$ cat src/rtl/conv_pkg.sv
// Types and defaults shared by the convolution job controller and the conv engine.
package conv_pkg;

    localparam int unsigned JOB_W_DEFAULT   = 4;
    localparam int unsigned TIMEOUT_DEFAULT = 1024;

    typedef enum logic [2:0] {
        StIdle,
        StLaunch,
        StWait,
        StGap,
        StFin
    } conv_state_e;

endpackage

$ cat src/rtl/conv_timeout_cnt.sv
// Per-job watchdog counter: counts enabled cycles and flags the last allowed cycle.
module conv_timeout_cnt #(
    parameter int unsigned TIMEOUT = conv_pkg::TIMEOUT_DEFAULT
) (
    input  logic clk,
    input  logic reset,
    input  logic clear,
    input  logic enable,
    output logic expired
);

    localparam int unsigned CW = (TIMEOUT > 1) ? $clog2(TIMEOUT) : 1;
    localparam logic [CW-1:0] LAST = CW'(TIMEOUT - 1);

    logic [CW-1:0] cnt_q;

    // Saturates on the last cycle so a held enable can never wrap back to zero.
    always_ff @(posedge clk or negedge reset) begin
        if (!reset) begin
            cnt_q <= '0;
        end else if (clear) begin
            cnt_q <= '0;
        end else if (enable && (cnt_q != LAST)) begin
            cnt_q <= cnt_q + CW'(1);
        end
    end

    assign expired = (cnt_q == LAST);

endmodule

$ cat src/rtl/conv_job_ctrl.sv
// Sequences a batch of conv engine jobs: one start pulse per job, watchdog abort, done pulse.
module conv_job_ctrl
    import conv_pkg::*;
#(
    parameter int unsigned JOB_W   = JOB_W_DEFAULT,
    parameter int unsigned TIMEOUT = TIMEOUT_DEFAULT
) (
    input  logic             clk,
    input  logic             reset,
    input  logic             go,
    input  logic [JOB_W-1:0] num_jobs,
    output logic             start,
    input  logic             finish,
    output logic [JOB_W-1:0] job_idx,
    output logic [JOB_W-1:0] jobs_done,
    output logic             busy,
    output logic             done,
    output logic             timeout_err
);

    localparam logic [JOB_W-1:0] ONE = JOB_W'(1);

    conv_state_e      state_q, state_d;
    logic [JOB_W-1:0] num_q, num_d;
    logic [JOB_W-1:0] idx_d, cnt_d;
    logic             err_d;
    logic             tmr_clear, tmr_en, tmr_expired;

    assign tmr_clear = (state_q == StLaunch);
    assign tmr_en    = (state_q == StWait) && !finish;

    conv_timeout_cnt #(
        .TIMEOUT (TIMEOUT)
    ) u_timeout (
        .clk     (clk),
        .reset   (reset),
        .clear   (tmr_clear),
        .enable  (tmr_en),
        .expired (tmr_expired)
    );

    always_comb begin
        state_d = state_q;
        num_d   = num_q;
        idx_d   = job_idx;
        cnt_d   = jobs_done;
        err_d   = timeout_err;
        unique case (state_q)
            StIdle: begin
                if (go) begin
                    num_d   = num_jobs;
                    idx_d   = '0;
                    cnt_d   = '0;
                    err_d   = 1'b0;
                    state_d = (num_jobs != '0) ? StLaunch : StFin;
                end
            end
            StLaunch: state_d = StWait;
            StWait: begin
                // A finish on the expiry cycle wins over the abort.
                if (finish) begin
                    cnt_d = jobs_done + ONE;
                    if (job_idx == num_q - ONE) begin
                        state_d = StFin;
                    end else begin
                        idx_d   = job_idx + ONE;
                        state_d = StGap;
                    end
                end else if (tmr_expired) begin
                    err_d   = 1'b1;
                    state_d = StFin;
                end
            end
            StGap:   state_d = StLaunch;
            StFin:   state_d = StIdle;
            default: state_d = StIdle;
        endcase
    end

    // Outputs are registered from the next state so they line up with the state they describe.
    always_ff @(posedge clk or negedge reset) begin
        if (!reset) begin
            state_q     <= StIdle;
            num_q       <= '0;
            job_idx     <= '0;
            jobs_done   <= '0;
            timeout_err <= 1'b0;
            start       <= 1'b0;
            busy        <= 1'b0;
            done        <= 1'b0;
        end else begin
            state_q     <= state_d;
            num_q       <= num_d;
            job_idx     <= idx_d;
            jobs_done   <= cnt_d;
            timeout_err <= err_d;
            start       <= (state_d == StLaunch);
            busy        <= (state_d != StIdle);
            done        <= (state_d == StFin);
        end
    end

endmodule
$ cat config.mk
export PLATFORM = ihp-sg13g2
export DESIGN_NAME = conv_job_ctrl
export DESIGN_NICKNAME = d
export VERILOG_FILES = /design/src/rtl/conv_pkg.sv /design/src/rtl/conv_timeout_cnt.sv /design/src/rtl/conv_job_ctrl.sv
export SDC_FILE = /design/constraint.sdc
export NUM_CORES = 1
export LEC_CHECK = 0
export BUFFER_PORTS_ARGS = -buffer_cell sg13g2_buf_2
export CAP_MARGIN = 20
export CORE_UTILIZATION = 50
export DETAILED_ROUTE_END_ITERATION = 12
export HOLD_SLACK_MARGIN = 0.12
export PLACE_DENSITY_LB_ADDON = 0.2
export SLEW_MARGIN = 20
export SYNTH_ARGS = -nofsm -noshare
export SYNTH_HDL_FRONTEND = slang
export SYNTH_SLANG_ARGS = --single-unit
$ cat constraint.sdc
create_clock -name clk -period 1.6 [get_ports clk]
set_input_delay 0.16 -clock clk [delete_from_list [all_inputs] [get_ports clk]]
set_output_delay 0.16 -clock clk [all_outputs]
set_load 0.02 [all_outputs]
Word-level counts from Yosys, hierarchy flattened:

Index checks and enable logic that the tools add are counted.

* div/mod/pow operators: 0
* add/sub/neg operators: 4
* multiplexer cells: 18
* magnitude comparators: 0
* shift operators: 0
* reductions and logical operators: 12
* eq/ne operators: 13
* bitwise operators: 0
* $mul: 0

Operator list (number)
* $mux W10: 2
* $mux W4: 4
* $pmux W4 S2: 2
* $mux W3: 5
* $pmux W3 S4: 1
* $add A10 B1 Y10 const B: 1
* $eq A10 B10 Y1 const B: 1
* $ne A10 B10 Y1 const B: 1
* $ne A2 B2 Y1 const B: 5
* $add A4 B1 Y4 const B: 2
* $reduce_and A4 Y1: 2
* $eq A3 B1 Y1 const B: 2
* $eq A3 B2 Y1 const B: 2
* $eq A4 B4 Y1: 1
* $reduce_bool A2 Y1: 2
* $reduce_bool A4 Y1: 1
* $sub A4 B1 Y4 const B: 1
* $eq A3 B3 Y1 const B: 1
* $logic_not A3 Y1: 1
* $mux W1: 3
* $reduce_and A3 Y1: 1
* $reduce_bool A3 Y1: 1
* $logic_and A1 B1 Y1: 2
* $pmux W1 S2: 1
* 2 further kinds: 2

* word-level logic and storage cells: 56
* memory bits (read-only): 0
* memories kept: 0
* latch bits: 0
* flip-flop bits (word level): 29
* bits in writable memories: 0
* input port bits: 8

Depth between registers and ports, before layout:

Gate-level depths: netlist of run 1.

* word-level depth: 6
* depth in mapped cells: 6
* mapped depth without buffers: 5

Hierarchy:

Synthesis of run 1 repeated with hierarchy kept, for this count alone.

* cells, all modules: 153
* area total of the unflattened synthesis: 2658.0 sq um

Modules (own cells, without submodules)
* conv_job_ctrl: instances 1, cells an instance 94, area an instance 1689.1 sq um
* conv_timeout_cnt: instances 1, cells an instance 59, area an instance 968.9 sq um

Worst setup path after synthesis of run 1:

Ideal clock, no wire load.

* kind: flip-flop to flip-flop
* start: register job_idx[3]
* end: register busy
* required time: 1.464 ns
* library setup time: 0.136 ns
* period minus slack after synthesis: 1.158 ns
* stages on the path, launching flop included: 7
* buffers on the path: 1
* arrival time: 1.022 ns
* path slack: 0.442 ns
* path through: dfrbpq_1 -> xnor2_1 -> mux2_1 -> a221oi_1 -> buf_4 -> a21o_2 -> nand4_1

* cells in the longest elaborated chain, start to end: 5

Ends and longest elaborated chain
* start: declaration: RTL line conv_job_ctrl.sv:14 `output logic [JOB_W-1:0] job_idx,`
* start signal: assignment: RTL line conv_job_ctrl.sv:94 `job_idx <= idx_d;`
* $eq A4 B4 Y1: RTL line conv_job_ctrl.sv:63 `if (job_idx == num_q - ONE) begin`
* $mux W3: RTL line conv_job_ctrl.sv:63
* $mux W3: RTL line conv_job_ctrl.sv:61 `if (finish) begin`
* $pmux W3 S4: RTL line conv_job_ctrl.sv:48 `unique case (state_q)`
* $reduce_bool A3 Y1: RTL line conv_job_ctrl.sv:98 `busy <= (state_d != StIdle);`
* end signal: assignment: RTL line conv_job_ctrl.sv:98
* end: declaration: RTL line conv_job_ctrl.sv:16 `output logic busy,`

No other way between the ends.
A chain may end at the register's enable or synchronous reset.

Worst setup path after layout of run 1:

Same ends and word-level chain as after synthesis.

==> results of run 1 <==
## layout make-up
cell class	instances	area, µm²	area share, %
clock buffer	5	72.58	2.553
inverter	10	54.43	1.914
multi-input combinational	104	1121	39.44
sequential	28	1372	48.25
timing repair buffer	26	223.2	7.849
## critical path, cell delays in order, from the launching register on
cell             delay, ps
sg13g2_dfrbpq_1        210
sg13g2_xnor2_1         130
sg13g2_mux2_1          190
sg13g2_a221oi_1        150
sg13g2_buf_1           190
sg13g2_a21o_2          160
sg13g2_nand4_1          90
## per-layer routing
| metal | track usage [%] | vias up |
|---|---|---|
| Metal1 | - | 581 |
| Metal2 | 14.43 | 463 |
| Metal3 | 8.081 | 15 |
| Metal4 | 0 | 0 |
| Metal5 | 0 | - |
## final timing paths
path | from | end | slack, ps | cells past startpoint
worst max-delay path | job_idx[3] | busy | 360 | 6
worst min-delay path | num_jobs[0] | num_q[0] | 160 | 2
worst max register to register | job_idx[3] | busy | 360 | 6
worst min register to register | timeout_err | timeout_err | 310 | 2
max in group asynchronous | reset | u_timeout.cnt_q[2] | 1110 | 2
min in group asynchronous | reset | num_q[2] | 190 | 1
## metrics by stage
step                cells  power (mW)  hold WS [ps]  area (µm²)
floorplan             145       1.700         257.0        2576
finish                173       2.112         160.9        2843
global placement      168       1.860         287.7        2771
global route          173       2.227         149.2        2843
detailed placement    168       1.871         288.5        2771
CTS                   173       2.125         155.1        2843
## placed cells by master (no fill, tap or decap)
cell type / count
sg13g2_dfrbpq_1: 28
sg13g2_buf_2: 19
sg13g2_nor2_1: 17
sg13g2_nand3_1: 11
sg13g2_mux2_1: 10
sg13g2_inv_1: 10
sg13g2_o21ai_1: 8
sg13g2_nand2_1: 8
sg13g2_xor2_1: 8
sg13g2_buf_1: 7
sg13g2_and2_1: 6
sg13g2_a21oi_1: 5
sg13g2_nand4_1: 5
sg13g2_buf_4: 5
sg13g2_nor3_1: 4
sg13g2_nand2b_1: 3
sg13g2_xnor2_1: 3
sg13g2_and4_1: 3
sg13g2_or3_1: 2
sg13g2_a221oi_1: 2
sg13g2_nor2b_1: 2
sg13g2_a22oi_1: 2
sg13g2_nand2_2: 1
sg13g2_nor4_1: 1
sg13g2_and3_1: 1
sg13g2_a21o_2: 1
sg13g2_nor4_2: 1
## synth_stat cells, types with 3 or more instances
cell type        count  share of area [%]
sg13g2_mux2_1       10                7.0
sg13g2_inv_1        10                2.1
sg13g2_nand3_1      11                3.9
sg13g2_xor2_1        8                4.5
sg13g2_and2_1        6                2.1
sg13g2_a21oi_1       5                1.8
sg13g2_nand2_1       8                2.3
sg13g2_o21ai_1       8                2.8
sg13g2_xnor2_1       3                1.7
sg13g2_nand2b_1      3                1.1
sg13g2_and4_1        3                1.7
sg13g2_nor2_1       17                4.8
sg13g2_dfrbpq_1     28                 53
sg13g2_nand4_1       5                2.1
sg13g2_nor3_1        4                1.4
## logic make-up after synthesis
logic type,share of synthesized area (%)
simple gates,23.17
flops,53.24
compound gates,7.110
buf+inv,3.240
xor+xnor,6.197
mux,7.042
## flip-flops by register name, summed over array words and instances (netlist names)
name / cells
u_timeout.cnt_q: 10
jobs_done: 4
num_q: 4
job_idx: 4
timeout_err: 1
done: 1
state_q: 2
start: 1
busy: 1
## power by group through the flow
| stage | clock, mW | combinational, mW | sequential, mW |
|---|---|---|---|
| detailed placement | 0 | 0.555 | 1.32 |
| global route | 0.285 | 0.620 | 1.32 |
| global placement | 0 | 0.551 | 1.31 |
| CTS | 0.262 | 0.561 | 1.30 |
| floorplan | 0 | 0.364 | 1.34 |
| finish | 0.254 | 0.557 | 1.30 |
==> impl_results.rst, run 1 <==
.. list-table::
   :header-rows: 1

   * - Metric
     - Value
   * - Run status
     - finished, final reports clean
   * - CTS clock-pin slew for the worst setup and hold paths
     - 50 ps
   * - Total vias in the final route
     - 1,059
   * - Least-Margin Pin Slew
     - 370.3 ps
   * - Count of endpoints failing hold in the final timing report
     - 0
   * - Post-detailed-route wirelength per cell
     - 23.51 µm
   * - Yosys cell types
     - 26
   * - Setup tns final
     - 0 ps
   * - Class of the worst hold path
     - in -> reg
   * - Total Die Area
     - 0.01140 mm²
   * - Final core occ
     - 58.43%
   * - Synthesis-stage register bit count
     - 28
   * - Die width
     - 106.8 µm
   * - Fin. max-slew vios
     - 0
   * - Static leakage
     - 140.0 nW
   * - Maximum VDD drop
     - ~0.0033 V
   * - Total setup buffers inserted after CTS
     - 0
   * - Share of cells above drive strength 1
     - 15.61%
   * - Largest net degree at the start of global routing
     - 9
   * - Count of buffers inserted at the top-level ports
     - 19
   * - YS warnings
     - 1
   * - Fin crit share
     - about 77%
   * - Internal Dissipation
     - 1.564 mW
   * - Clock latency reported for the late side of the worst-skew pair
     - approximately 200 ps
   * - Inserted tap cell count
     - 0
   * - Switching power summed over all nets
     - around 550 µW
   * - Maximum frequency from static timing analysis
     - a little over 0.8 GHz
   * - Metal3 wirelength from detailed routing
     - 1777 µm
   * - Clock root buffer
     - sg13g2_buf_4
   * - Worst slew margin relative to its limit
     - a little under nine tenths
   * - Initial core utilization
     - 52.95%
   * - Worst path required time
     - between 1500 and 2000 ps
   * - Detailed-route DRC error count
     - 0
   * - Drt first pass iters
     - 4
   * - Clock network fraction of design power
     - between 10% and 20%
   * - Power Dens Cells
     - roughly 740 mW/mm²
   * - # diodes
     - 0
   * - Share of total power consumed by net switching
     - 25.95%
   * - Aggregate routed wire length
     - 4068 µm
   * - Iteration-0 DRC count of the detailed router
     - between 50 and 60
   * - # IOs
     - 20
   * - Number of vias per cell after detailed routing
     - a little over 6
   * - Cells after synthesis
     - 145
   * - Crit path setup slack, layout
     - between 300 and 400 ps
   * - Kind of end point of the critical path
     - register
   * - Detail Route Metal4 WL
     - 72 µm
   * - Clock tree from TritonCTS
     - done
   * - Final Skew
     - 2.728 ps
   * - Wl on Metal2
     - 2218 µm
   * - Startpoint class of the critical path
     - register
   * - Max Buffers Root-to-Sink
     - 2
   * - Antenna violations before repair
     - 0
   * - Wire length of the first global-routing pass
     - 6775 µm
   * - Total CTS buffers
     - 5
   * - Setup-violating endpoint count in the final report
     - 0
   * - Number of nets in the finished design
     - between 150 and 200
   * - Global-route usage over all layers
     - under 10%
   * - Total standard cell area after synthesis
     - roughly 0.0026 mm²
   * - CTS Sinks
     - 28
   * - Area of the core region
     - just under 0.005 mm²
   * - Filler cell count in the final layout
     - 250
   * - Final weighted congestion in routability-driven placement
     - 0.4549
   * - Time the worst path needs with I/O delays and setup
     - between 1000 and 1500 ps
   * - Setup slack at placement
     - between 300 and 400 ps
   * - Part of the power in combinational logic
     - 26.4%
   * - Layout Area Growth over Synthesis
     - 10.35%
   * - Top routing layer in use
     - Metal4
   * - Share of synthesized area occupied by flip-flops and latches
     - 53.24%
   * - Row Count
     - 18
   * - Antenna violation net count after detailed routing
     - 0
   * - Worst Path Max Fanout
     - 8
   * - Maximum level of the CTS H-tree
     - 2
   * - GRT Residual Overflow
     - 0
   * - Max-fanout violation count
     - 0
   * - Cells resized by post-CTS repair
     - 0
   * - Type of the setup path with the least slack
     - reg -> reg
   * - Net count after synthesis
     - 153
   * - Setup repair after global routing missed its margin
     - false
   * - # hold bufs at CTS
     - 0
   * - # Max-Cap Violations
     - 0
   * - Post-DP HPWL
     - between 3000 and 4000 µm
   * - Relative contribution of sequential cells to total power
     - 61.6%
   * - Avg Inst Size Synth
     - 17.77 µm²
   * - Vias in the first global route
     - between 1,000 and 1,500
   * - Signal arrival time at the worst endpoint
     - 1310 ps
   * - Overall die height
     - 106.8 µm
   * - Top flip-flop cell by instance count after synthesis
     - sg13g2_dfrbpq_1
Note: power is estimated with default switching activity, not from simulation.
==> run 2: changes to the inputs <==
ABC_AREA = 1   (was not set)
clock period = 1.1 ns   (was 1.6 ns; I/O delays follow)
==> run 2 against run 1 <==
  * The flow now finishes with violations (negative setup slack)
  * Cell area increased by 14%
  * Non-clock buffer count increased by 30
  * Clock skew increased by 1.9 ps
  * Clock power increased by 49%
  * Sequential power increased by 46%
  * Global-route usage increased by 0.25 points
  * Cell count increased by 34%
  * Critical endpoint is now job_idx[2]
  * Largest power group unchanged
==> impl_results.rst, run 2 <==
.. list-table::
   :header-rows: 1

   * - Metric
     - Value
   * - Register with the most flip-flops
     - u_timeout.cnt_q (unchanged)
   * - Ordered cell list for the critical path
     - buf_1 -> nor3_2 -> nand2_1 -> nand2_1 -> nor2_2 -> nand2_2 -> a21oi_2 -> buf_1 -> nor2_2 -> a21oi_2 (was xnor2_1 -> mux2_1 -> a221oi_1 -> buf_1 -> a21o_2 -> nand4_1)
   * - Violated checks
     - negative setup slack
   * - Die width
     - 106.7 µm (was 106.8 µm)
   * - Count of buffers inserted at the top-level ports
     - 19 (unchanged)
   * - Time the worst path needs with I/O delays and setup
     - 1101 ps (was 1240 ps)
   * - Aggregate routed wire length
     - 4623 µm (was 4068 µm)
   * - Number of nets in the finished design
     - 242 (was 183)
   * - Drt first pass iters
     - 4 (unchanged)
   * - Fin. max-slew vios
     - 0 (unchanged)
   * - # IOs
     - 20 (unchanged)
   * - Most frequent cells in the layout
     - 26 x sg13g2_nand2_1, 26 x sg13g2_buf_2, 25 x sg13g2_buf_1 (was 28 x sg13g2_dfrbpq_1, 19 x sg13g2_buf_2, 17 x sg13g2_nor2_1)
   * - Max reg flops
     - 10 (unchanged)
   * - Worst path max stage delay
     - 230 ps (was 210 ps)
   * - Internal Dissipation
     - 2.470 mW (was 1.564 mW)
   * - Total cell area at the placement stage
     - 0.002881 mm² (was 0.002771 mm²)
   * - Clock latency reported for the late side of the worst-skew pair
     - 190 ps (was 200 ps)
   * - Class of the worst hold path
     - in -> reg (unchanged)
   * - Final Skew
     - 4.624 ps (was 2.728 ps)
   * - Power Dens Cells
     - 1098 mW/mm² (was 742.9 mW/mm²)
   * - Signal arrival time at the worst endpoint
     - 1170 ps (was 1310 ps)
   * - Clock network fraction of design power
     - 10.7% (was 12.0%)
   * - Crit path setup slack, layout
     - -0.5065 ps (was 360.4 ps)
   * - Initial core utilization
     - 53.19% (was 52.95%)
   * - Startpoint class of the critical path
     - register (unchanged)
   * - Cells after synthesis
     - 172 (was 145)
   * - Setup repair after global routing missed its margin
     - true (was false)
   * - Switching power summed over all nets
     - 1.077 mW (was 548.2 µW)
   * - Share of the synthesized area in the top cell type
     - 53.35% (was 53.24%)
   * - Maximum VDD drop
     - 0.01234 V (was 0.003317 V)
   * - # Max-Cap Violations
     - 0 (unchanged)
   * - Clock root buffer
     - sg13g2_buf_4 (unchanged)
   * - Total CTS buffers
     - 5 (unchanged)
   * - Fin crit share
     - 100.0% (was 77.47%)
   * - Avg Inst Size Synth
     - 14.95 µm² (was 17.77 µm²)
   * - Worst Hold Depth
     - 5 (was 2)
   * - Synthesis-stage register bit count
     - 28 (unchanged)
   * - Kind of end point of the critical path
     - register (unchanged)
   * - Relative contribution of sequential cells to total power
     - 53.5% (was 61.6%)
   * - Depth of the worst register-to-register path
     - 10 (was 6)
   * - Type of the setup path with the least slack
     - reg -> reg (unchanged)
   * - Leading area contributor after synthesis
     - sg13g2_dfrbpq_1 (unchanged)
   * - Post-DP HPWL
     - 3444 µm (was 3135 µm)
   * - Net count after synthesis
     - 180 (was 153)
   * - Yosys cell types
     - 21 (was 26)
   * - Setup-violating endpoint count in the final report
     - 1 (was 0)
   * - Final weighted congestion in routability-driven placement
     - 0.4737 (was 0.4549)
   * - YS warnings
     - 1 (unchanged)
   * - Total vias in the final route
     - 1,298 (was 1,059)
   * - Max Buffers Root-to-Sink
     - 2 (unchanged)
   * - Worst slew margin relative to its limit
     - 90.93% (was 85.23%)
   * - Maximum level of the CTS H-tree
     - 2 (unchanged)
   * - Inserted tap cell count
     - 0 (unchanged)
   * - # diodes
     - 0 (unchanged)
   * - Top post-synthesis cells by count
     - 35 x sg13g2_nand2_1, 28 x sg13g2_dfrbpq_1, 23 x sg13g2_nor2_1 (was 28 x sg13g2_dfrbpq_1, 17 x sg13g2_nor2_1, 11 x sg13g2_nand3_1)
   * - Global-route usage over all layers
     - 5.678% (was 5.433%)
   * - Top flip-flop cell by instance count after synthesis
     - sg13g2_dfrbpq_1 (unchanged)
   * - Antenna violations before repair
     - 0 (unchanged)
   * - Count of endpoints failing hold in the final timing report
     - 0 (unchanged)
   * - Most area-consuming cells after synthesis
     - sg13g2_dfrbpq_1 53%, sg13g2_nand2_1 9.9%, sg13g2_nor2_1 6.5% (was sg13g2_dfrbpq_1 53%, sg13g2_mux2_1 7.0%, sg13g2_nor2_1 4.8%)
   * - Largest net degree at the start of global routing
     - 9 (unchanged)
   * - Area of the core region
     - 0.004834 mm² (was 0.004866 mm²)
   * - Hold wc startpoint
     - finish (was num_jobs[0])
   * - Iteration-0 DRC count of the detailed router
     - 87 (was 53)
   * - CTS clock-pin slew for the worst setup and hold paths
     - 50 ps (about the same)
   * - Row Count
     - 18 (unchanged)
   * - Worst Path Max Fanout
     - 6 (was 8)
   * - Least-Margin Pin Slew
     - 227.5 ps (was 370.3 ps)
   * - Vias in the first global route
     - 1,240 (was 1,132)
   * - Finished layout cell area
     - 0.003230 mm² (was 0.002843 mm²)
   * - GRT Residual Overflow
     - 0 (unchanged)
   * - Wire length of the first global-routing pass
     - 6904 µm (was 6775 µm)
   * - Endpoint of the lowest-slack register-to-register path
     - job_idx[2] (was busy)
   * - Part of the power in combinational logic
     - 35.8% (was 26.4%)
   * - Clock tree from TritonCTS
     - done (unchanged)
   * - Final core occ
     - 66.82% (was 58.43%)
   * - Most instantiated library cell after synthesis
     - sg13g2_nand2_1 (was sg13g2_dfrbpq_1)
   * - Total Die Area
     - 0.01139 mm² (was 0.01140 mm²)
   * - Final worst hold slack
     - 231.5 ps (was 160.9 ps)
   * - Post-detailed-route wirelength per cell
     - 19.93 µm (was 23.51 µm)
   * - Max-fanout violation count
     - 0 (unchanged)
   * - Static leakage
     - 117.1 nW (was 140.0 nW)
   * - Antenna violation net count after detailed routing
     - 0 (unchanged)
   * - Layout Area Growth over Synthesis
     - 25.62% (was 10.35%)
   * - Total standard cell area after synthesis
     - 0.002571 mm² (was 0.002576 mm²)
   * - Endpoint of the worst hold path
     - state_q[0] (was num_q[0])
   * - Critical register-to-register path startpoint
     - num_q[1] (was job_idx[3])
   * - Number of vias per cell after detailed routing
     - 5.595 (was 6.121)
   * - Critical-path top delay cell
     - sg13g2_dfrbpq_2 (was sg13g2_dfrbpq_1)
   * - Maximum frequency from static timing analysis
     - 0.9087 GHz (was 0.8067 GHz)
   * - Worst setup slack for register-to-register paths
     - -0.5 ps (was 360 ps)
   * - Run status
     - finished, violations left (was finished, final reports clean)
   * - Worst path required time
     - 1170 ps (was 1670 ps)
   * - Overall die height
     - 106.7 µm (was 106.8 µm)
   * - Share of total power consumed by net switching
     - 30.36% (was 25.95%)
   * - Share of cells above drive strength 1
     - 27.16% (was 15.61%)
   * - Detailed-route DRC error count
     - 0 (unchanged)
   * - Setup tns final
     - -0.5065 ps (was 0 ps)
   * - CTS Sinks
     - 28 (unchanged)
   * - Share of synthesized area occupied by flip-flops and latches
     - 53.35% (was 53.24%)
run 2: metal layers:
metal | wire length (µm) | share of wire (%) | GRT usage [%]
Metal2 | 2506 | 54 | 14.16
Metal3 | 1956 | 42 | 9.127
Metal4 | 160 | 3.5 | 0
Metal5 | 0 | 0 | 0
run 2: stage by stage:
step / setup WS [ps] / std cells / power, mW
final: -0.5065 / 232 / 3.547
after floorplan: 57.33 / 172 / 2.567
after CTS: 4.255 / 220 / 3.324
after detailed placement: -33.86 / 210 / 2.930
after global placement: 40.35 / 210 / 2.889
after global routing: -87.95 / 232 / 3.762
run 2: cell type report:
cell class	count	area, µm²
Inverter	22	121.6
Fill cell	247	1604
Multi-Input combinational cell	121	1156
Clock buffer	5	72.58
Sequential cell	28	1381
Timing Repair Buffer	56	499.0
run 2: how the worst max path moves through the flow:
stage / startpoint / end / slack [ps] / cells past startpoint
2_1_floorplan: u_timeout.cnt_q[2] / busy / 60 / 7
3_3_place_gp: num_q[1] / busy / 40 / 11
3_5_place_dp: num_q[1] / busy / -30 / 11
4_1_cts: num_q[1] / busy / 4 / 11
5_1_grt: num_q[2] / job_idx[2] / -90 / 10
6_report: num_q[1] / job_idx[2] / -0.5 / 10
run 2: power groups by stage:
| stage | Clock (mW) | Sequential, mW | Combinational [mW] |
|---|---|---|---|
| final | 0.379 | 1.90 | 1.27 |
| after global routing | 0.424 | 1.92 | 1.41 |
| after CTS | 0.386 | 1.89 | 1.04 |
| after detailed placement | 0 | 1.91 | 1.02 |
| after global placement | 0 | 1.89 | 0.999 |
| after floorplan | 0 | 1.95 | 0.615 |
run 2: kinds of logic (layout without fill, tap and decap cells):
kind of cell / count (synthesis) / in the layout / synth area share (%)
AND/OR/NAND/NOR: 96 / 96 / 30.70
multiplexers: 3 / 3 / 2.117
buffers and inverters: 23 / 83 / 5.011
AO/OA/AOI/OAI: 18 / 18 / 6.563
XOR/XNOR: 4 / 4 / 2.258
flip-flops: 28 / 28 / 53.35
run 2: repair_timing:
action / in CTS / in global routing
resized for setup: 3 / 28
pin swaps: 0 / 3
setup buffers: 0 / 12
cloned: 0 / 0
hold endpoints to repair: 6 / 0
endpoints found under the setup margin: 5 / 20
hold buffers: 5 / 0
run 2: worst max-delay path: cells and delay by family (launching register included):
family	cells	cell delay, ps
simple gates	6	360
flops	1	230
buf+inv	2	210
compound gates	2	190
